$ cat config.mk
export PLATFORM = ihp-sg13g2
export DESIGN_NAME = rx_module_3
export DESIGN_NICKNAME = d
export VERILOG_FILES = /design/src/rtl/rx_module_3_pkg.sv /design/src/rtl/rx_module_3_sync_edge.sv /design/src/rtl/rx_module_3.sv
export SDC_FILE = /design/constraint.sdc
export NUM_CORES = 1
export LEC_CHECK = 0
export BUFFER_PORTS_ARGS = -buffer_cell sg13g2_buf_2
export CORE_MARGIN = 24
export CORE_UTILIZATION = 35
export DETAILED_ROUTE_END_ITERATION = 6
export PLACE_DENSITY = 0.53
export SLEW_MARGIN = 15
export SYNTH_ARGS = -nofsm -noshare
export SYNTH_HDL_FRONTEND = slang
export SYNTH_HIERARCHICAL = 1
export SYNTH_SLANG_ARGS = --single-unit
$ cat constraint.sdc
create_clock -name clk -period 2.65 [get_ports clk]
set_clock_uncertainty 0.05 [all_clocks]
set_input_delay 0.3975 -clock clk [delete_from_list [all_inputs] [get_ports clk]]
set_output_delay 0.3975 -clock clk [all_outputs]
set_load 0.03 [all_outputs]
$ cat src/rtl/rx_module_3_pkg.sv
// Shared definitions for the 8N1 UART receiver: FSM states and common bit periods.
package rx_module_3_pkg;

   localparam logic [12:0] Bps50M9600   = 13'd5208;
   localparam logic [12:0] Bps50M115200 = 13'd434;
   localparam logic [12:0] Bps12M9600   = 13'd1250;
   localparam logic [12:0] Bps12M115200 = 13'd104;

   typedef enum logic [1:0] {
      StIdle  = 2'd0,
      StStart = 2'd1,
      StData  = 2'd2,
      StStop  = 2'd3
   } rx_state_e;

endpackage

$ cat src/rtl/rx_module_3_sync_edge.sv
// Two-flop synchronizer for the serial line plus falling-edge detect.
// All flops reset to 1 so the line reads idle out of reset.
module rx_module_3_sync_edge (
   input  logic clk_i,
   input  logic rst_ni,
   input  logic rx_i,
   output logic s1_o,
   output logic fall_o
);

   logic meta_q;
   logic s1_q;
   logic s2_q;

   always_ff @(posedge clk_i or negedge rst_ni) begin
      if (!rst_ni) begin
         meta_q <= 1'b1;
         s1_q   <= 1'b1;
         s2_q   <= 1'b1;
      end else begin
         meta_q <= rx_i;
         s1_q   <= meta_q;
         s2_q   <= s1_q;
      end
   end

   assign s1_o   = s1_q;
   assign fall_o = s2_q & ~s1_q;

endmodule

$ cat src/rtl/rx_module_3.sv
// 8N1 UART receiver: mid-bit sampling with a clock-count bit timer, LSB first.
// Emits a one-clock done strobe with the byte, or a one-clock framing-error strobe.
module rx_module_3
   import rx_module_3_pkg::*;
#(
   parameter logic [12:0] BPS = Bps50M115200
) (
   input  logic       clk,
   input  logic       rst_n,
   input  logic       rx_en_sig,
   input  logic       rx_pin,
   output logic [7:0] rx_data,
   output logic       rx_done_sig,
   output logic       frame_err,
   output logic       rx_busy
);

   localparam logic [12:0] HALF = BPS >> 1;

   logic        s1;
   logic        fall;
   rx_state_e   state_q;
   logic [12:0] cnt_q;
   logic [2:0]  idx_q;
   logic [7:0]  sh_q;
   logic [7:0]  rx_data_q;
   logic        done_q;
   logic        ferr_q;
   logic        busy_q;

   rx_module_3_sync_edge u_sync (
      .clk_i  (clk),
      .rst_ni (rst_n),
      .rx_i   (rx_pin),
      .s1_o   (s1),
      .fall_o (fall)
   );

   always_ff @(posedge clk or negedge rst_n) begin
      if (!rst_n) begin
         state_q   <= StIdle;
         cnt_q     <= '0;
         idx_q     <= '0;
         sh_q      <= '0;
         rx_data_q <= '0;
         done_q    <= 1'b0;
         ferr_q    <= 1'b0;
         busy_q    <= 1'b0;
      end else begin
         done_q <= 1'b0;
         ferr_q <= 1'b0;
         if (!rx_en_sig) begin
            state_q <= StIdle;
            cnt_q   <= '0;
            idx_q   <= '0;
            busy_q  <= 1'b0;
         end else begin
            unique case (state_q)
               StIdle: begin
                  if (fall) begin
                     state_q <= StStart;
                     cnt_q   <= '0;
                     busy_q  <= 1'b1;
                  end
               end
               StStart: begin
                  if (cnt_q == HALF - 13'd1) begin
                     cnt_q <= '0;
                     // A start bit that is high again at its midpoint is a glitch.
                     if (!s1) begin
                        state_q <= StData;
                        idx_q   <= '0;
                     end else begin
                        state_q <= StIdle;
                        busy_q  <= 1'b0;
                     end
                  end else begin
                     cnt_q <= cnt_q + 13'd1;
                  end
               end
               StData: begin
                  if (cnt_q == BPS - 13'd1) begin
                     cnt_q <= '0;
                     sh_q  <= {s1, sh_q[7:1]};
                     idx_q <= idx_q + 3'd1;
                     if (idx_q == 3'd7) begin
                        state_q <= StStop;
                     end
                  end else begin
                     cnt_q <= cnt_q + 13'd1;
                  end
               end
               StStop: begin
                  if (cnt_q == BPS - 13'd1) begin
                     // Leave at mid-stop so a start bit right after the stop bit is caught.
                     cnt_q   <= '0;
                     state_q <= StIdle;
                     busy_q  <= 1'b0;
                     if (s1) begin
                        rx_data_q <= sh_q;
                        done_q    <= 1'b1;
                     end else begin
                        ferr_q <= 1'b1;
                     end
                  end else begin
                     cnt_q <= cnt_q + 13'd1;
                  end
               end
               default: begin
                  state_q <= StIdle;
                  busy_q  <= 1'b0;
               end
            endcase
         end
      end
   end

   assign rx_data     = rx_data_q;
   assign rx_done_sig = done_q;
   assign frame_err   = ferr_q;
   assign rx_busy     = busy_q;

endmodule

==> run summary, run 1 <==
Final setup fails - 0
Post-Route Setup TNS - 0 ns
Setup CP Type - reg -> reg
Final Cycle Share - 62.25%
Reg2reg path depth - 6
Mean post-synth cell area - 19.18 µm²
Distinct cells, synth - 28
Post-CTS Hold Buffers - 0
Final hold violation count - 0
Post-Syn Area - 3453 µm²
First-pass GRT wire length - 8.575 mm
Hold Path Class - reg -> reg
R2R Setup Slk - 1.00 ns
Tmin final - 1.650 ns
Clock Latency Late Sink - 0.23 ns
Tap cells - 0
P per Cell Area - 300.7 nW/µm²
Leak pwr - 366.4 nW
Cell count after synthesis - 180
Root buf cell - buf_4
Routability Congestion - 0.4883
Final wirelength - 5.320 mm
Syn nets - 184
Nets - 214
Crit path from - cnt_q[9]
Via Count - 1358
Drt initial violations - 84
Run status - completed
Clk sinks - 40
Synthesis-to-layout area growth - 7.304%
Worst EP required - 2.71 ns
Row count - 25
Fin util - 39.65%
Worst Path Max Fanout - 8
Initial antenna violation count - 0
Core area - 9344 µm²
Worst IR Drop VDD - 2.654 mV
Worst-margin pin slew - 0.3393 ns
Startpoint Class - register
Initial Util - 36.95%
Largest net degree at the start of global routing - 9
Worst Setup EP - rx_data[6]
Max-fanout violation count - 0
Antenna diodes - 0
TritonCTS Buffers - 9
DRC violations left - 0
Max_cap viols - 0
Count of input and output buffers - 14
Antenna Nets Post-Route - 0
IO Count - 15
Post-DR vias/cell - 6.529
Post-CTS Setup Bufs - 0
Initial DRT Pass Iterations - 4
Arrival @ worst endpoint - 1.71 ns
Synth Warn # - 4
Die area - 21700 µm²
Number of global-route vias before repair - 1382
RSZ-0062 raised after global routing - no
Max-slew violations - 0
Critical R2R Launch - cnt_q[9]
Fmax achieved - 606.2 MHz
Worst-path clk slew - 0.04 ns
Die Y - 147.3 µm
Relative max-transition margin - 86.47%
Gr ovfl total - 0
Seq/Total Area, Yosys - 56.75%
Die extent in x - 147.3 µm
Max Buffers Root-to-Sink - 2
H-tree depth - 3
FF-to-FF End - rx_data[6]
Share of cells above drive strength 1 - 14.42%
Post-CTS resize count - 0
Cell depth of the worst hold path - 0
TritonCTS clock tree - done
WL/cell - 25.58 µm
Synth Register Bits - 40
Gr usage total - 3.603%
Worst setup EP type - register
Detailed placement HPWL - 4.000 mm
Power Total - 1.114 mW
WHS - 0.1453 ns
==> state kept, by name (all words and copies together), names as in the netlist <==
signal         flops
frame_err          1
rx_busy            1
state_q            2
cnt_q             13
u_sync/meta_q      1
rx_data            8
u_sync/s2_q        1
rx_done_sig        1
idx_q              3
sh_q               8
u_sync/s1_o        1
==> layer usage <==
| metal | global-route usage [%] | wire [µm] | up-vias |
|---|---|---|---|
| Metal1 | - | - | 704 |
| Metal2 | 8.845 | 2842 | 629 |
| Metal3 | 5.844 | 2374 | 25 |
| Metal4 | 0.06348 | 104 | 0 |
| Metal5 | 0 | 0 | - |
==> final cells by class <==
cell class                 instances  area (µm²)
fill                             586        5639
sequential                        40        1960
multi-input combinational        120        1332
timing repair buffer              25       206.8
clock buffer                       9       130.6
inverter                          14       76.20
==> cells in the mapped netlist <==
cell       n  share of area, %
nand2b_1   6               1.6
mux2_1    17               8.9
buf_4      1              0.42
and3_1     2              0.74
or3_1      1              0.37
nand3_1    5               1.3
or2_1      2              0.53
nand2_2    1              0.32
nor2_1    19               4.0
a21oi_2    1              0.42
nor4_1     4               1.3
nor2b_2    1              0.37
buf_8      2               1.4
nand2_1   12               2.5
dfrbpq_1  40                57
buf_2      1              0.26
nand4_1    3              0.95
or4_1      1              0.42
xor2_1     2              0.84
a21oi_1    9               2.4
buf_1      2              0.42
o21ai_1   14               3.7
inv_1     14               2.2
nor3_2     2              0.95
xnor2_1    9               3.8
a221oi_1   1              0.42
nor3_1     6               1.6
nor4_2     2               1.3
==> cells by family after synthesis <==
family	after synthesis	share of synthesized area [%]
buffers and inverters	20	4.677
and+or+nand+nor	67	18.13
xor gates and xnor gates	11	4.624
DFF	40	56.75
muxes	17	8.933
AOI/OAI and AO/OA	25	6.884
==> per-stage QoR <==
| stage | cell area (µm²) | cells | setup slack, ns |
|---|---|---|---|
| 2_1_floorplan | 3453 | 180 | 1.355 |
| 3_3_place_gp | 3574 | 199 | 1.029 |
| 3_5_place_dp | 3574 | 199 | 1.018 |
| 4_1_cts | 3705 | 208 | 0.9929 |
| 5_1_grt | 3705 | 208 | 0.9033 |
| 6_report | 3705 | 208 | 1.000 |
==> how the worst min path moves through the flow <==
stage | start | slack, ns | to
floorplan | u_sync/meta_q | 0.13 | u_sync/s1_o
global placement | u_sync/meta_q | 0.14 | u_sync/s1_o
detailed placement | u_sync/meta_q | 0.13 | u_sync/s1_o
CTS | u_sync/meta_q | 0.15 | u_sync/s1_o
global route | u_sync/meta_q | 0.15 | u_sync/s1_o
finish | u_sync/meta_q | 0.15 | u_sync/s1_o
==> where the power goes <==
group          switching, mW  internal (mW)
Combinational         0.0273         0.0107
Clock                  0.128          0.124
Sequential           0.00348          0.821
==> cell usage in the layout, fill, tap and decap left out, drive strengths merged, types with 3 or more instances in the layout <==
cell,synthesis,routed
mux2,17,17
nand2,13,13
buf,6,34
nor2,19,19
nand2b,6,6
nand4,3,3
dfrbpq,40,40
nand3,5,5
nor4,6,6
inv,14,14
xnor2,9,9
a21oi,10,10
nor3,8,8
o21ai,14,14
==> worst max-delay path, cell delays in order (launching register included) <==
cell and delay (ns):
dfrbpq_1 0.21, or4_1 0.23, nor4_2 0.28, nand2_2 0.18, nor3_2 0.15, buf_1 0.23, mux2_1 0.21
No activity file was read; power rests on OpenSTA's default activity.
==> run 2: changes to the inputs <==
--- a/config.mk
+++ b/config.mk
@@ -5,6 +5,7 @@
 export SDC_FILE = /design/constraint.sdc
 export NUM_CORES = 1
 export LEC_CHECK = 0
+export ABC_AREA = 1
 export BUFFER_PORTS_ARGS = -buffer_cell sg13g2_buf_2
 export CORE_MARGIN = 24
 export CORE_UTILIZATION = 35
==> constraint.sdc (replaced) <==
create_clock -name clk -period 1.65 [get_ports clk]
set_clock_uncertainty 0.05 [all_clocks]
set_input_delay 0.2475 -clock clk [delete_from_list [all_inputs] [get_ports clk]]
set_output_delay 0.2475 -clock clk [all_outputs]
set_load 0.03 [all_outputs]
==> run 2 against run 1 <==
  * Sequential share of layout area shrank 1.3 points
  * Cell count grew 22%
  * Largest power group unchanged
  * Largest cell class unchanged
  * Worst setup slack lost 0.61 ns
  * Highest routed layer unchanged
==> run summary, run 2 <==
Clk sinks - 40 (unchanged)
Max-fanout violation count - 0 (unchanged)
Tmin final - 1.256 ns (-0.3934 ns)
Int Pwr - 1.724 mW (+80%)
Switch Pwr - 0.4949 mW (+210%)
Arrival @ worst endpoint - 1.31 ns (-0.40 ns)
Via Count - 1471 (+8.3%)
Final hold violation count - 0 (unchanged)
RSZ-0062 raised after global routing - no
Max_cap viols - 0 (unchanged)
TritonCTS clock tree - done
Post-Syn Area - 3485 µm² (+0.95%)
Post-CTS Setup Bufs - 0 (unchanged)
Initial Util - 37.12% (+0.17 points)
Critical-path top delay cell - nor4_2
WL/cell - 20.96 µm (-18%)
Worst IR Drop VDD - 3.742 mV (+41%)
Final setup fails - 0 (unchanged)
IO Count - 15 (unchanged)
Antenna diodes - 0 (unchanged)
Drt initial violations - 76 (-9.5%)
Syn nets - 225 (+22%)
Die area - 21840 µm² (+0.63%)
Buf/Inv on CP - 2 (+1)
Detailed placement HPWL - 4.106 mm (+2.7%)
TritonCTS Buffers - 9 (unchanged)
Leak pwr - 362.1 nW (-1.2%)
Final wirelength - 5.302 mm (-0.34%)
Initial antenna violation count - 0 (unchanged)
Worst Path Max Fanout - 8 (unchanged)
Die Y - 147.8 µm (+0.32%)
Worst-margin pin slew - 0.2611 ns (-0.07821 ns)
Synth Warn # - 4 (unchanged)
Share of cells above drive strength 1 - 18.18% (+3.8 points)
Post-Route Setup TNS - 0 ns (unchanged)
Gr ovfl total - 0 (unchanged)
Max reg flops - 13 (unchanged)
Max incr delay on CP - 0.22 ns (-0.06 ns)
Antenna Nets Post-Route - 0 (unchanged)
Power Total - 2.220 mW (+99%)
Nets - 259 (+21%)
Share of power burned in registers - 65.5% (-8.5 points)
Initial DRT Pass Iterations - 4 (unchanged)
DRC violations left - 0 (unchanged)
Top-count cell post-synth - nand2_1
Post-synth top cells - 41 x nand2_1, 40 x dfrbpq_1, 28 x inv_1, 26 x nor2_1, 21 x o21ai_1
Relative max-transition margin - 89.59% (+3.1 points)
Tap cells - 0 (unchanged)
Post-CTS resize count - 0 (unchanged)
Fin util - 40.43% (+0.77 points)
First-pass GRT wire length - 8.654 mm (+0.92%)
Max-slew violations - 0 (unchanged)
Startpoint Class - register
Area leader, netlist - dfrbpq_1
Core area - 9390 µm² (+0.49%)
Worst-path clk slew - 0.04 ns (about the same)
Area contributors post-synth - dfrbpq_1 56%, nand2_1 8.5%, o21ai_1 5.5%, nor2_1 5.4%, inv_1 4.4%
Routability Congestion - 0.4687 (-4.0%)
Fmax achieved - 795.9 MHz (+31%)
Clock network fraction of design power - 18.5% (-4.1 points)
Die extent in x - 147.8 µm (+0.32%)
Row count - 25 (unchanged)
Setup CP Type - reg -> reg
Largest net degree at the start of global routing - 9 (unchanged)
Post-DR vias/cell - 5.814 (-11%)
Mean post-synth cell area - 15.77 µm² (-18%)
H-tree depth - 3 (unchanged)
Biggest register - cnt_q
Hold Path Class - in -> reg
Synth Register Bits - 40 (unchanged)
Sw Share - 22.30% (+8.1 points)
Max Buffers Root-to-Sink - 2 (unchanged)
Largest delay share family, worst path - simple AND/OR/NAND/NOR gates
Post-CTS Hold Buffers - 0 (unchanged)
CP cell instances - inv_4 -> nor2_2 -> nor2_1 -> nand2_2 -> nand3_1 -> nor4_2 -> inv_2 -> nor2b_2 -> nor2_1 -> nor2_2
Gr usage total - 3.627% (+0.024 points)
Clock Latency Late Sink - 0.23 ns (about the same)
Number of global-route vias before repair - 1488 (+7.7%)
Fillers - 593 (+1.2%)
Root buf cell - buf_4
Seq/Total Area, Yosys - 56.22% (-0.53 points)
Gate power share - 15.9% (+13 points)
Cell count after synthesis - 221 (+23%)
Worst setup EP type - register
Top FF cell, synth - dfrbpq_1
Most frequent cells in the layout - 41 x nand2_1, 40 x dfrbpq_1, 28 x inv_1
P per Cell Area - 584.8 nW/µm² (+94%)
Synth top area share - 56.22% (-0.53 points)
Final Cycle Share - 76.14% (+14 points)
Commonest non-fill, non-tap cell in the layout - nand2_1
Worst EP required - 1.71 ns (-1.00 ns)
Distinct cells, synth - 27 (-3.6%)
Synthesis-to-layout area growth - 8.901%
Run status - completed
Count of input and output buffers - 14 (unchanged)
==> run 2: cell count changes after synthesis, sizes merged, moves of 7 or more <==
cell / change
nand3: +8
inv: +18
mux2: -16
xnor2: -8
nor2: +11
nand2: +35
o21ai: +7
==> run 2: metrics by stage <==
stage	instance area, µm²	std cells	setup WS, ns	hold WS (ns)
after detailed placement	3665	244	0.3378	0.1342
final	3796	253	0.3936	0.07548
after CTS	3796	253	0.3705	0.06013
after global placement	3665	244	0.3606	0.1345
after global routing	3796	253	0.2026	0.04487
after floorplan	3485	221	0.5536	0.1336
==> run 2: power groups by stage <==
| stage | sequential, mW | combinational, mW | clock, mW |
|---|---|---|---|
| 6_report | 1.45 | 0.353 | 0.412 |
| 5_1_grt | 1.46 | 0.404 | 0.468 |
| 4_1_cts | 1.45 | 0.358 | 0.429 |
| 3_5_place_dp | 1.47 | 0.354 | 0 |
| 3_3_place_gp | 1.47 | 0.360 | 0 |
| 2_1_floorplan | 1.47 | 0.248 | 0 |
==> run 2: cells by family after synthesis <==
logic type | Yosys count | synth area share [%]
AOI/OAI and AO/OA | 27 | 7.132
xor gates and xnor gates | 1 | 0.4164
buffers and inverters | 35 | 6.507
DFF | 40 | 56.22
muxes | 1 | 0.5206
and+or+nand+nor | 117 | 29.20
==> run 2: cell type report <==
type	count	area (µm²)	share of cell area, %
inverter	32	188.7	4.971
clock buffer	9	130.6	3.442
timing repair buffer	26	217.7	5.736
sequential	40	1960	51.63
multi-input combinational	146	1299	34.23
==> run 2: worst paths after layout <==
check / startpoint / to / slack (ns) / cells after the start
setup / recovery: u_sync/s1_o / cnt_q[11] / 0.39 / 10
hold reg to reg: u_sync/meta_q / u_sync/s1_o / 0.14 / 0
max in group asynchronous: rst_n / cnt_q[8] / 0.92 / 3
setup reg to reg: u_sync/s1_o / cnt_q[11] / 0.39 / 10
hold / removal: rx_pin / u_sync/meta_q / 0.08 / 2
min in group asynchronous: rst_n / state_q[1] / 0.20 / 1
==> run 2: layer usage <==
metal	vias up	track usage, %	routed length, µm
Metal1	804	-	-
Metal3	22	5.826	2377
Metal4	0	0	97
Metal5	-	0	0
Metal2	645	9.041	2827
